## src/rtl/mips_mc_controller.sv

```systemverilog
// Multicycle MIPS control FSM. One memory port is shared between instruction
// fetch and load/store. Accesses use a mem_req/mem_ready handshake, so slow
// memory stalls the FSM.
// MEM_TIMEOUT > 0 bounds each memory wait; after that many cycles without
// mem_ready, mem_err pulses for one cycle and the FSM returns to FETCH.
// Optional feature macro: MC_PERF_CNT_EN adds the cycle_cnt and instr_cnt
// performance counters.
module mips_mc_controller #(
    parameter int MEM_TIMEOUT = 0
) (
    input  logic        clk,
    input  logic        reset,
    input  logic [5:0]  op,
    input  logic [5:0]  funct,
    input  logic        zero,
    input  logic        mem_ready,
    output logic        mem_req,
    output logic        mem_write,
    output logic        iord,
    output logic        ir_write,
    output logic        pc_en,
    output logic [1:0]  pc_src,
    output logic        reg_write,
    output logic        reg_dst,
    output logic        mem_to_reg,
    output logic        alu_src_a,
    output logic [1:0]  alu_src_b,
    output logic [2:0]  alu_control,
    output logic        illegal,
    output logic        mem_err,
    output logic [3:0]  state_dbg
`ifdef MC_PERF_CNT_EN
    ,
    output logic [31:0] cycle_cnt,
    output logic [31:0] instr_cnt
`endif
);

    typedef enum logic [3:0] {
        FETCH  = 4'd0,
        DECODE = 4'd1,
        MEMADR = 4'd2,
        MEMRD  = 4'd3,
        MEMWB  = 4'd4,
        MEMWR  = 4'd5,
        EXEC   = 4'd6,
        ALUWB  = 4'd7,
        BRANCH = 4'd8,
        ADDIEX = 4'd9,
        ADDIWB = 4'd10,
        JUMP   = 4'd11,
        JR     = 4'd12
    } state_t;

    localparam logic [5:0] OP_RTYPE = 6'b000000;
    localparam logic [5:0] OP_LW    = 6'b100011;
    localparam logic [5:0] OP_SW    = 6'b101011;
    localparam logic [5:0] OP_BEQ   = 6'b000100;
    localparam logic [5:0] OP_ADDI  = 6'b001000;
    localparam logic [5:0] OP_J     = 6'b000010;
    localparam logic [5:0] FN_JR    = 6'b001000;

    state_t state, state_nxt;
    logic   mem_wait;    // in a memory state and memory not ready
    logic   timeout;     // this wait cycle exhausts the budget
    logic   completing;  // instruction retires on this clock edge

    // A memory state waiting on the handshake.
    assign mem_wait = ((state == FETCH) || (state == MEMRD) || (state == MEMWR)) && !mem_ready;

    // The counter holds the number of wait cycles already spent in the current
    // memory state. The wait that would bring it to MEM_TIMEOUT is the
    // timeout cycle.
    generate
        if (MEM_TIMEOUT > 0) begin : g_timeout
            localparam int CW = (MEM_TIMEOUT > 1) ? $clog2(MEM_TIMEOUT) : 1;
            logic [CW-1:0] wait_cnt;

            assign timeout = mem_wait && (wait_cnt == CW'(MEM_TIMEOUT - 1));

            // Count consecutive waits. Clear on any exit, so every entry starts at 0.
            always_ff @(posedge clk or negedge reset) begin
                if (!reset)                   wait_cnt <= '0;
                else if (mem_wait && !timeout) wait_cnt <= wait_cnt + CW'(1);
                else                          wait_cnt <= '0;
            end
        end else begin : g_no_timeout
            assign timeout = 1'b0;
        end
    endgenerate

    // State register.
    always_ff @(posedge clk or negedge reset) begin
        if (!reset) state <= FETCH;
        else        state <= state_nxt;
    end

    assign state_dbg = state;

    // Next-state and Moore outputs. All outputs are held at 0 while reset is low.
    always_comb begin
        state_nxt   = FETCH;
        mem_req     = 1'b0;
        mem_write   = 1'b0;
        iord        = 1'b0;
        ir_write    = 1'b0;
        pc_en       = 1'b0;
        pc_src      = 2'b00;
        reg_write   = 1'b0;
        reg_dst     = 1'b0;
        mem_to_reg  = 1'b0;
        alu_src_a   = 1'b0;
        alu_src_b   = 2'b00;
        alu_control = 3'b000;
        illegal     = 1'b0;
        mem_err     = 1'b0;
        completing  = 1'b0;
        if (reset) begin
            case (state)
                FETCH: begin
                    mem_req     = 1'b1;
                    alu_src_b   = 2'b01;
                    alu_control = 3'b010;
                    ir_write    = mem_ready;
                    pc_en       = mem_ready;
                    if (mem_ready)    state_nxt = DECODE;
                    else if (timeout) mem_err   = 1'b1;
                    else              state_nxt = FETCH;
                end
                DECODE: begin
                    alu_src_b   = 2'b11;
                    alu_control = 3'b010;
                    case (op)
                        OP_LW, OP_SW: state_nxt = MEMADR;
                        OP_BEQ:       state_nxt = BRANCH;
                        OP_ADDI:      state_nxt = ADDIEX;
                        OP_J:         state_nxt = JUMP;
                        OP_RTYPE: begin
                            case (funct)
                                FN_JR:                           state_nxt = JR;
                                6'b100000, 6'b100010, 6'b100100,
                                6'b100101, 6'b101010:            state_nxt = EXEC;
                                default:                         illegal   = 1'b1;
                            endcase
                        end
                        default: illegal = 1'b1;
                    endcase
                end
                MEMADR: begin
                    alu_src_a   = 1'b1;
                    alu_src_b   = 2'b10;
                    alu_control = 3'b010;
                    state_nxt   = (op == OP_SW) ? MEMWR : MEMRD;
                end
                MEMRD: begin
                    mem_req = 1'b1;
                    iord    = 1'b1;
                    if (mem_ready)    state_nxt = MEMWB;
                    else if (timeout) mem_err   = 1'b1;
                    else              state_nxt = MEMRD;
                end
                MEMWB: begin
                    reg_write  = 1'b1;
                    mem_to_reg = 1'b1;
                    completing = 1'b1;
                end
                MEMWR: begin
                    mem_req   = 1'b1;
                    mem_write = 1'b1;
                    iord      = 1'b1;
                    if (mem_ready)    completing = 1'b1;
                    else if (timeout) mem_err    = 1'b1;
                    else              state_nxt  = MEMWR;
                end
                EXEC: begin
                    alu_src_a = 1'b1;
                    state_nxt = ALUWB;
                    case (funct)
                        6'b100010: alu_control = 3'b110;
                        6'b100100: alu_control = 3'b000;
                        6'b100101: alu_control = 3'b001;
                        6'b101010: alu_control = 3'b111;
                        default:   alu_control = 3'b010;
                    endcase
                end
                ALUWB: begin
                    reg_write  = 1'b1;
                    reg_dst    = 1'b1;
                    completing = 1'b1;
                end
                BRANCH: begin
                    alu_src_a   = 1'b1;
                    alu_control = 3'b110;
                    pc_src      = 2'b01;
                    pc_en       = zero;
                    completing  = 1'b1;
                end
                ADDIEX: begin
                    alu_src_a   = 1'b1;
                    alu_src_b   = 2'b10;
                    alu_control = 3'b010;
                    state_nxt   = ADDIWB;
                end
                ADDIWB: begin
                    reg_write  = 1'b1;
                    completing = 1'b1;
                end
                JUMP: begin
                    pc_src     = 2'b10;
                    pc_en      = 1'b1;
                    completing = 1'b1;
                end
                JR: begin
                    pc_src     = 2'b11;
                    pc_en      = 1'b1;
                    completing = 1'b1;
                end
                default: state_nxt = FETCH;
            endcase
        end
    end

`ifdef MC_PERF_CNT_EN
    // Free-running cycle count and retired-instruction count. Both wrap naturally.
    always_ff @(posedge clk or negedge reset) begin
        if (!reset) begin
            cycle_cnt <= '0;
            instr_cnt <= '0;
        end else begin
            cycle_cnt <= cycle_cnt + 32'd1;
            instr_cnt <= instr_cnt + 32'(completing);
        end
    end
`else
    // Keeps the retire flag visibly consumed when the counters are not built.
    logic unused_completing;
    assign unused_completing = completing;
`endif

endmodule

```

## config.mk

```make
export PLATFORM = ihp-sg13g2
export DESIGN_NAME = mips_mc_controller
export DESIGN_NICKNAME = d
export VERILOG_FILES = /design/src/rtl/mips_mc_controller.sv
export SDC_FILE = /design/constraint.sdc
export NUM_CORES = 1
export LEC_CHECK = 0
export ABC_CLOCK_PERIOD_IN_PS = 1000
export BUFFER_PORTS_ARGS = -buffer_cell sg13g2_buf_1
export CORE_AREA = 22 22 85 88
export DETAILED_ROUTE_END_ITERATION = 12
export DIE_AREA = 0 0 107 110
export GPL_TIMING_DRIVEN = 0
export SYNTH_ARGS = -nofsm -noshare
export SYNTH_HDL_FRONTEND = slang
export SYNTH_SLANG_ARGS = --single-unit
```

## constraint.sdc

```tcl
create_clock -name clk -period 1 [get_ports clk]
set_input_delay 0.15 -clock clk [delete_from_list [all_inputs] [get_ports clk]]
set_output_delay 0.15 -clock clk [all_outputs]
set_load 0.01 [all_outputs]
```

==> metrics.sh, run 1 <==
HP-CLASS='primary input to asynchronous set/reset pin'
GRT_ANTENNA_BEFORE_REPAIR=0
TAPS=0
YS_TYPES=29
DETAILEDROUTE.FIRSTITERATIONVIOLATIONS=138
MAX-CAP-VIOLATIONS=0
NETS=210
IOS=38
START_UTIL_PCT=29.59
SYNTHESIS.YOSYS.WARNINGS=1
WORST_SETUP_PATH_END_KIND='primary output'
GRT_PASS1_VIAS=1044
WORST_R2R_STARTPOINT='state_dbg[1]$_DFF_PN0_'
MOST-COMMON-LAYOUT-CELLS='buf_1, buf_2, o21ai_1, nand2b_1, nor3_2'
SETUP.WORST_PATH.START='state_dbg[0]$_DFF_PN0_'
CTS_TREE='built'
WORST-ENDPOINT-REQUIRED_NS=0.85
LARGEST_REGISTER_FFS=4
POST-ROUTE-DRC-COUNT=0
WORSTSETUPPATHTYPE='flop to primary output'
WORST_CLOCK_SKEW_NS=0.002793
TIMING_HOLD_VIOLATIONS_FINAL=0
PORT_BUFFERS=36
WL_METAL2_MM=2.665
DRTANTENNAVIOLNETS=0
RR_ENDPOINT='state_dbg[0]$_DFF_PN0_'
SYNTH.CELL_AREA_UM2=1196
HTREE_LEVELS=1
PLACEMENT.CELL_AREA_UM2=1501
LEADING_CELL_TYPE_IN_THE_LAYOUT_FILL_AND_TAPS_EXCLUDED='buf_1'
MAPPED_NETS=127
GRT_START_MAX_NET_PINS=9
ROWS=17
OUTCOME='finished, violations left'
DIE_HEIGHT_UM=110
CP_MAX_FO=6
DIE_AREA_UM2=11770
FINALCRITPERIODSHARE_PCT=120.3
FINALSETUPVIOLCOUNT=13
GRT_SETUP_UNREPAIRED='true'
ROOT_BUFFER='buf_2'
CLK_LATENCY_NS=0.14
DETAIL_ROUTE.WIRELENGTH_MM=5.194
CORE_UM2=4041
FIRST_PASS_GRT_WIRE_LENGTH_MM=6.948
TOTAL_POWER_uW=512.0
AVGROUTEDWIREPERCELL_UM=27.05
SETUP.WORST_PATH.START_CLASS='flop'
GP_ROUTABILITY_CONGESTION=0.5357
ROUTED-WL-METAL3_MM=1.876
DIE_W_UM=107
DP_HPWL_MM=3.107
P_LEAK_nW=130.0
CTS.PATH.MAX_BUFFERS=2
VIOLATIONS='negative setup slack'
CTS_BUFFERS=3
TIMING.HOLD.WS_NS=0.2232
ANTENNA-DIODE-COUNT=0
METAL4WIRELENGTH_UM=652
WORST-R2R-SETUP-SLACK_NS=-0.09
FIRSTDRTPASSITERS=4
AREA_GROWTH_SYN_TO_LAYOUT_PCT=89.98
TOTAL_GR_OVERFLOW=0
WORST_SLACK_NS=-0.2027
DR_TOTAL_VIAS=1163
POWER_DENSITY_nW_PER_UM2=225.4
ROUTE.DETAILED.VIAS_PER_INST=6.057
TIMING.MAX_SLEW.REL_SLACK_PCT=91.88
IRDROPWORSTVDD_V=0.0004866
FINAL_LAYOUT_SIZE_SUFFIX_GT1_SHARE_PCT=37.50
CRIT_ARRIVAL_NS=1.05
STDCELL_AREA_UM2=2272
MEAN_POST_SYNTH_CELL_AREA_UM2=10.77
CLK_PIN_SLEW_NS=0.03
POSTSYNTHREGISTERBITS=4
DRV_FANOUT=0
PERIOD_MINUS_WS_FINAL_NS=1.203
SYNTH_SEQ_AREA_SHARE_PCT=16.39
CTS.SINK_COUNT=4
SYNTHESIS.INSTANCES=111
GRTUSAGETOTAL_PCT=5.346
FINALMAXSLEWVIOLATIONS=0
FMAX_GHz=0.8314
CRITPATHCAPTURE='alu_src_b[1]'
TRANSITION_TIME_AT_THE_PIN_WITH_THE_LEAST_SLEW_MARGIN_NS=0.2036
HOLDBUFCOUNTCTS=0
WORSTREGTOREGCELLS=10
-- cells in the mapped netlist, drive strengths merged --
library cell	number	share of area, %
nor2b	6	4.6
xor2	1	1.2
o21ai	10	7.6
or2	4	3.0
and2	5	3.8
nand3	5	3.8
a21oi	7	5.3
xnor2	1	1.2
dfrbpq	4	16
a221oi	2	2.4
a22oi	2	1.8
nand2b	12	9.6
nand2	10	6.1
a21o	1	1.1
nand3b	1	1.1
inv	3	1.4
and3	1	1.1
and4	1	1.2
nand4	2	1.8
nor3	12	9.7
tielo	1	0.61
nor4	4	4.6
nor2	11	6.7
buf	5	4.1
-- final cells by class --
type / count / area, um^2
buffer: 4 / 99.79
tie: 1 / 7.258
clock buffer: 3 / 27.22
multi-input combinational: 98 / 1065
timing repair buffer: 79 / 849.1
inverter: 3 / 21.77
sequential: 4 / 201.4
fill: 241 / 1769
-- what timing repair did --
action | in CTS | in global routing
resized for setup | 56 | 29
pin swaps | 13 | 14
endpoints found under the setup margin | 20 | 19
setup buffers | 25 | 13
hold endpoints to repair | 0 | 0
-- stage by stage --
stage               util (%)  setup TNS [ns]  cells  setup WS [ns]
floorplan                  -               0    111        0.07116
global placement       36.06          -1.103    147        -0.2076
detailed placement     37.14          -3.062    153        -0.3038
CTS                    51.01         -0.3354    180       -0.07974
global route           56.22          -1.902    192        -0.2447
finish                 56.22          -1.074    192        -0.2027
-- cell families after synthesis --
kind of cell	synth area share, %
compound gates	18.20
xor+xnor	2.428
buf+inv	5.463
flops	16.39
other cells	0.6070
simple gates	56.91
-- worst min-delay path by stage --
stage,end,depth (start not counted)
after floorplan,state_dbg[3]$_DFF_PN0_,1
after global placement,state_dbg[2],1
after detailed placement,state_dbg[3]$_DFF_PN0_,1
after CTS,state_dbg[1]$_DFF_PN0_,1
after global routing,state_dbg[3]$_DFF_PN0_,1
final,state_dbg[3]$_DFF_PN0_,1
-- power breakdown --
part / internal (mW) / switching, mW / total [mW]
combinational: 0.0915 / 0.0936 / 0.185
clock: 0.0586 / 0.0448 / 0.103
sequential: 0.221 / 0.00205 / 0.223
total: 0.371 / 0.140 / 0.512
-- per-layer routing --
metal / vias to the layer above / part of all wire [%] / track usage [%]
Metal3: 91 / 36 / 7.070
Metal4: 0 / 13 / 0.2451
Metal5: - / 0 / 0
Metal2: 519 / 51 / 14.99
Metal1: 553 / - / -
-- critical path: stages, from the launching register on --
cell and delay, ns:
dfrbpq_2 0.20, buf_8 0.08, buf_16 0.07, nor2b_1 0.20, a21oi_1 0.09, nor3_1 0.14, buf_1 0.13
Power figures use the tool's default switching activity.
==> inputs of run 2 (changes only) <==
- BUFFER_PORTS_ARGS: -buffer_cell sg13g2_buf_1 -> not set
- DONT_BUFFER_PORTS: not set -> 1
- REMOVE_ABC_BUFFERS: not set -> 1
- SKIP_CTS_REPAIR_TIMING: not set -> 1
==> metrics.sh, run 2 (synthesis gave the netlist of run 1 again) <==
DP_SLACK_NS=-0.3389  # -0.03506 ns
GP_ROUTABILITY_CONGESTION=0.5417  # +1.1%
WORST-R2R-SETUP-SLACK_NS=-0.03  # +0.06 ns
ANTENNA-DIODE-COUNT=0  # unchanged
RR_ENDPOINT='state_dbg[1]$_DFF_PN0_'
GR-USAGE-METAL3_PCT=7.229  # +0.16 points
MAX-CAP-VIOLATIONS=0  # unchanged
AVGROUTEDWIREPERCELL_UM=30.07  # +11%
PERIOD_MINUS_WS_FINAL_NS=1.121  # -0.08176 ns
DP_HPWL_MM=2.963  # -4.6%
ROOT_BUFFER='buf_2'
CORE_UM2=4041  # unchanged
AREA_GROWTH_SYN_TO_LAYOUT_PCT=27.77
POST-ROUTE-DRC-COUNT=0  # unchanged
CTS_TREE='built'
GRT_PASS1_VIAS=805  # -23%
LEADING_CELL_TYPE_IN_THE_LAYOUT_FILL_AND_TAPS_EXCLUDED='buf_1'
MULTI_INPUT_COMB_AREA_UM2=1052  # -1.2%
CTS_BUFFERS=3  # unchanged
TOTAL_GR_OVERFLOW=0  # unchanged
VIOLATIONS='negative setup slack'
CP_MAX_FO=8  # +2
SETUP.WORST_PATH.START_CLASS='flop'
DIE_AREA_UM2=11770  # unchanged
CELLINTERNALPOWER_uW=322.7  # -13%
CLOCK_POWER_SHARE_PCT=24.4  # +4.2 points
CTS.PATH.MAX_BUFFERS=2  # unchanged
FIRSTDRTPASSITERS=4  # unchanged
CRIT_ARRIVAL_NS=0.97  # -0.08 ns
GLOBALROUTEMETAL2UTIL_PCT=9.763  # -5.2 points
WORST-ENDPOINT-REQUIRED_NS=0.85  # about the same
WL_METAL2_MM=1.879  # -29%
FINALCRITPERIODSHARE_PCT=112.1  # -8.2 points
DETAILEDROUTE.FIRSTITERATIONVIOLATIONS=35  # -75%
WORST_SLACK_NS=-0.1210  # +0.08176 ns
NETS=144  # -31%
TOTAL_SWITCHING_POWER_uW=102.9  # -27%
TAPS=0  # unchanged
SEQPWRFRAC_PCT=52.8  # +9.2 points
P_LEAK_nW=162.3  # +25%
WORSTREGTOREGCELLS=6  # -4
PORT_BUFFERS=0  # -100%
DIE_W_UM=107  # unchanged
GRT_START_MAX_NET_PINS=12  # +3
AREA.SEQUENTIAL_UM2=203.2  # +0.90%
WORSTSETUPPATHTYPE='flop to primary output'
FINALSETUPVIOLCOUNT=6  # -7
START_UTIL_PCT=29.59  # unchanged
METAL4WIRELENGTH_UM=128  # -80%
HTREE_LEVELS=1  # unchanged
HP-CLASS='primary input to asynchronous set/reset pin'
WORST_CLOCK_SKEW_NS=0.002504  # -0.0002890 ns
POWER_DENSITY_nW_PER_UM2=278.7  # +24%
TRANSITION_TIME_AT_THE_PIN_WITH_THE_LEAST_SLEW_MARGIN_NS=0.2300  # +0.02639 ns
OUTCOME='finished, violations left'
CLK_LATENCY_NS=0.14  # about the same
DIE_HEIGHT_UM=110  # unchanged
IRDROPWORSTVDD_V=0.0006919  # +42%
P_COMB_SHARE_PCT=22.8  # -13 points
WORST_R2R_STARTPOINT='state_dbg[1]$_DFF_PN0_'
GRT_ANTENNA_BEFORE_REPAIR=0  # unchanged
ROUTE.DETAILED.VIAS_PER_INST=6.643  # +9.7%
CLK_PIN_SLEW_NS=0.03  # about the same
DR_TOTAL_VIAS=837  # -28%
FINAL_LAYOUT_SIZE_SUFFIX_GT1_SHARE_PCT=32.54  # -5.0 points
ROWS=17  # unchanged
BUSIEST_LAYER='Metal2'
TIMING_HOLD_VIOLATIONS_FINAL=0  # unchanged
TIMING.MAX_SLEW.REL_SLACK_PCT=90.83  # -1.1 points
GROUTE.LAYER.METAL4.USAGE_PCT=0.1634  # -0.082 points
DRTANTENNAVIOLNETS=0  # unchanged
IOS=38  # unchanged
DETAIL_ROUTE.WIRELENGTH_MM=3.789  # -27%
GRTUSAGETOTAL_PCT=4.223  # -1.1 points
TOTAL_POWER_uW=425.8  # -17%
FILLER_INSTANCES=274  # +14%
ROUTED-WL-METAL3_MM=1.781  # -5.1%
FIRST_PASS_GRT_WIRE_LENGTH_MM=5.436  # -22%
DRV_FANOUT=0  # unchanged
GRT_SETUP_UNREPAIRED='true'
CTS.SINK_COUNT=4  # unchanged
FMAX_GHz=0.8921  # +7.3%
FINALMAXSLEWVIOLATIONS=0  # unchanged
WORST_SETUP_PATH_END_KIND='primary output'
SW_FRAC_OF_TOTAL_PCT=24.16  # -3.3 points
LARGEST_REGISTER_FFS=4  # unchanged
MOST-COMMON-LAYOUT-CELLS='buf_1, o21ai_1, nand2b_1, nor2_1, nand2_1'
[run 2: cell types whose count changed in the layout (fill, tap and decap cells not counted), moves of 2 or more]
cell / before / now
a21oi_1: 4 / 2
a21oi_2: 3 / 5
buf_1: 46 / 11
buf_16: 5 / 1
buf_2: 27 / 4
buf_8: 6 / 3
[run 2: layout make-up]
class | count | share of cell area [%]
clock buffers | 3 | 1.781
inverters | 3 | 1.188
multi-input cells | 98 | 68.88
flip-flops and latches | 4 | 13.30
tie cells | 1 | 0.4751
repair buffers | 17 | 14.37
[run 2: worst max-delay path, stage by stage, from the launching register on]
cell and delay (ns):
dfrbpq_2 0.23, buf_8 0.11, buf_16 0.07, nor2b_2 0.13, buf_2 0.10, a21oi_2 0.06
nor3_2 0.14
[run 2: stage by stage]
stage          hold WS, ns  std cells  cell area (um^2)    TNS (ns)  util, %
3_5_place_dp        0.2516        113              1198      -2.349    29.64
4_1_cts             0.1079        116              1225      -4.638    30.31
6_report            0.1044        126              1528     -0.5514    37.81
3_3_place_gp        0.2518        106              1147     -0.8150    28.38
5_1_grt            0.09538        126              1528      -1.134    37.81
2_1_floorplan       0.2438        106              1147  -0.0007102        -
[run 2: how the worst max path moves through the flow]
stage | from | to | slack [ns] | depth (start not counted)
4_1_cts | state_dbg[1]$_DFF_PN0_ | pc_en | -0.50 | 7
5_1_grt | state_dbg[1]$_DFF_PN0_ | alu_src_b[1] | -0.20 | 6
6_report | state_dbg[1]$_DFF_PN0_ | alu_src_b[1] | -0.12 | 6
3_5_place_dp | state_dbg[1]$_DFF_PN0_ | pc_en | -0.34 | 7
2_1_floorplan | state_dbg[1]$_DFF_PN0_ | pc_en | -0.0007 | 5
3_3_place_gp | state_dbg[1]$_DFF_PN0_ | pc_en | -0.18 | 5
[run 2: power groups by stage]
stage                     registers (mW)  clock network [mW]  logic (mW)
final                              0.225               0.104      0.0972
after detailed placement           0.225                   0      0.0761
after global routing               0.225               0.116       0.106
after floorplan                    0.228                   0      0.0561
after global placement             0.230                   0      0.0662
after CTS                          0.223               0.102      0.0767
[run 2: metal layers]
| layer | share of wire (%) | vias to the layer above |
|---|---|---|
| Metal5 | 0 | - |
| Metal4 | 3.4 | 0 |
| Metal3 | 47 | 27 |
| Metal2 | 50 | 391 |
| Metal1 | - | 419 |
==> inputs of run 3 (changes only) <==
- ABC_CLOCK_PERIOD_IN_PS: 1000 -> 900
- clock period: 1 -> 0.9 ns (I/O delays scaled with it)
==> metrics.sh, run 3 (synthesis gave the netlist of run 1 again) <==
FINALCRITPERIODSHARE_PCT=124.6
CP_MAX_FO=8  # unchanged
MAX-CAP-VIOLATIONS=0  # unchanged
VIOLATIONS='negative setup slack'
CRITPATHCAPTURE='alu_src_b[1]'
ROUTED-WL-METAL3_MM=1.879  # +5.5%
CLK_LATENCY_NS=0.14  # about the same
TOTAL_GR_OVERFLOW=0  # unchanged
P_LEAK_nW=159.1  # -2.0%
GRT_START_MAX_NET_PINS=12  # unchanged
CTS.PATH.MAX_BUFFERS=2  # unchanged
DIE_W_UM=107  # unchanged
DIE_HEIGHT_UM=110  # unchanged
WORST_SETUP_PATH_END_KIND='primary output'
START_UTIL_PCT=29.59  # unchanged
ANTENNA-DIODE-COUNT=0  # unchanged
PERIOD_MINUS_WS_FINAL_NS=1.121
CRIT_ARRIVAL_NS=0.99  # +0.02 ns
P_COMB_SHARE_PCT=24.3  # +1.5 points
CLK_PIN_SLEW_NS=0.03  # about the same
FMAX_GHz=0.8920
DR_TOTAL_VIAS=880  # +5.1%
SETUP.WORST_PATH.START_CLASS='flop'
TIMING.HOLD.WS_NS=0.09090  # -0.01353 ns
TIMING_HOLD_VIOLATIONS_FINAL=0  # unchanged
FINAL_LAYOUT_SIZE_SUFFIX_GT1_SHARE_PCT=40.46  # +7.9 points
RR_ENDPOINT='state_dbg[1]$_DFF_PN0_'
SW_FRAC_OF_TOTAL_PCT=23.88  # -0.28 points
CTS_BUFFERS=3  # unchanged
FIRSTDRTPASSITERS=4  # unchanged
PLACEMENT.CELL_AREA_UM2=1198  # unchanged
TAPS=0  # unchanged
OUTCOME='finished, violations left'
ROUTE.DETAILED.VIAS_PER_INST=6.718  # +1.1%
ROOT_BUFFER='buf_2'
ROWS=17  # unchanged
CTS.SINK_COUNT=4  # unchanged
AREA_GROWTH_SYN_TO_LAYOUT_PCT=35.96
DRTANTENNAVIOLNETS=0  # unchanged
DRV_FANOUT=0  # unchanged
LARGEST_REGISTER_FFS=4  # unchanged
DETAIL_ROUTE.WIRELENGTH_MM=3.930  # +3.7%
TIMING.MAX_SLEW.REL_SLACK_PCT=90.83  # about the same
POWER_DENSITY_nW_PER_UM2=296.0  # +6.2%
WL_METAL2_MM=1.889  # +0.53%
GRT_PASS1_VIAS=805  # unchanged
CELLINTERNALPOWER_uW=366.1  # +13%
DETAILEDROUTE.FIRSTITERATIONVIOLATIONS=37  # +5.7%
GRTUSAGETOTAL_PCT=4.223  # unchanged
SEQPWRFRAC_PCT=52.0  # -0.8 points
WORST-ENDPOINT-REQUIRED_NS=0.76  # -0.09 ns
FIRST_PASS_GRT_WIRE_LENGTH_MM=5.436  # unchanged
WORST_R2R_STARTPOINT='state_dbg[1]$_DFF_PN0_'
PORT_BUFFERS=0  # unchanged
GP_ROUTABILITY_CONGESTION=0.5417  # unchanged
POST-ROUTE-DRC-COUNT=0  # unchanged
AVGROUTEDWIREPERCELL_UM=30.00  # -0.24%
CORE_UM2=4041  # unchanged
CTS_TREE='built'
WORST-R2R-SETUP-SLACK_NS=-0.13  # -0.10 ns
DP_HPWL_MM=2.963  # unchanged
IRDROPWORSTVDD_V=0.0007728  # +12%
METAL4WIRELENGTH_UM=162  # +27%
NETS=149  # +3.5%
HTREE_LEVELS=1  # unchanged
IOS=38  # unchanged
CLOCK_POWER_SHARE_PCT=23.7  # -0.7 points
TRANSITION_TIME_AT_THE_PIN_WITH_THE_LEAST_SLEW_MARGIN_NS=0.2299  # -0.000003815 ns
HP-CLASS='primary input to asynchronous set/reset pin'
FINALSETUPVIOLCOUNT=16  # +10
WORSTSETUPPATHTYPE='flop to primary output'
DIE_AREA_UM2=11770  # unchanged
FINALMAXSLEWVIOLATIONS=0  # unchanged
WORST_CLOCK_SKEW_NS=0.002362  # -0.0001414 ns
GRT_SETUP_UNREPAIRED='true'
LEADING_CELL_TYPE_IN_THE_LAYOUT_FILL_AND_TAPS_EXCLUDED='buf_1'
MOST-COMMON-LAYOUT-CELLS='buf_1, o21ai_1, nor2_2, nand2_1, buf_2'
WORST_SLACK_NS=-0.2211  # -0.1002 ns
STDCELL_AREA_UM2=1626  # +6.4%
WORSTREGTOREGCELLS=6  # unchanged
GRT_ANTENNA_BEFORE_REPAIR=0  # unchanged
TOTAL_SWITCHING_POWER_uW=114.9  # +12%
DP_SLACK_NS=-0.4239  # -0.08500 ns
SETUP.WORST_PATH.START='state_dbg[1]$_DFF_PN0_'
run 3: routing by layer:
layer	up-vias	GRT usage (%)	share of wire, %
Metal5	-	0	0
Metal4	0	0.1634	4.1
Metal3	29	7.229	48
Metal2	419	9.763	48
Metal1	432	-	-
run 3: critical path: stages (launching register included):
cell and delay, ns:
dfrbpq_2 0.23, buf_8 0.11, buf_16 0.07, nor2b_2 0.13, buf_2 0.10, a21oi_2 0.06
nor3_2 0.15
run 3: final cells by class:
cell class	instances	area, um^2
clock buffers	3	27.22
fillers	267	2415
inverters	3	18.14
multi-input cells	98	1083
flip-flops and latches	4	203.2
tie cells	1	7.258
repair buffers	22	286.7
run 3: per-stage QoR:
| step | setup TNS (ns) | power, mW | util [%] | cells |
|---|---|---|---|---|
| after detailed placement | -3.809 | 0.3349 | 29.64 | 113 |
| after global placement | -2.110 | 0.3295 | 28.38 | 106 |
| after global routing | -2.714 | 0.5070 | 40.23 | 131 |
| after floorplan | -0.1747 | 0.3153 | - | 106 |
| after CTS | -6.383 | 0.4468 | 30.31 | 116 |
| final | -1.715 | 0.4812 | 40.23 | 131 |
run 3: worst min path at each step:
| stage | end | slack, ns | depth (start not counted) |
|---|---|---|---|
| final | state_dbg[2]$_DFF_PN0_ | 0.09 | 0 |
| after global routing | state_dbg[3]$_DFF_PN0_ | 0.08 | 0 |
| after CTS | state_dbg[0]$_DFF_PN0_ | 0.09 | 0 |
| after detailed placement | state_dbg[0]$_DFF_PN0_ | 0.24 | 0 |
| after global placement | state_dbg[0]$_DFF_PN0_ | 0.24 | 0 |
| after floorplan | state_dbg[0]$_DFF_PN0_ | 0.23 | 0 |
run 3: power by group through the flow:
stage	Combinational, mW	Sequential [mW]	Clock (mW)
floorplan	0.0623	0.253	0
global placement	0.0736	0.256	0
detailed placement	0.0845	0.250	0
CTS	0.0852	0.248	0.113
global route	0.127	0.251	0.129
finish	0.117	0.250	0.114
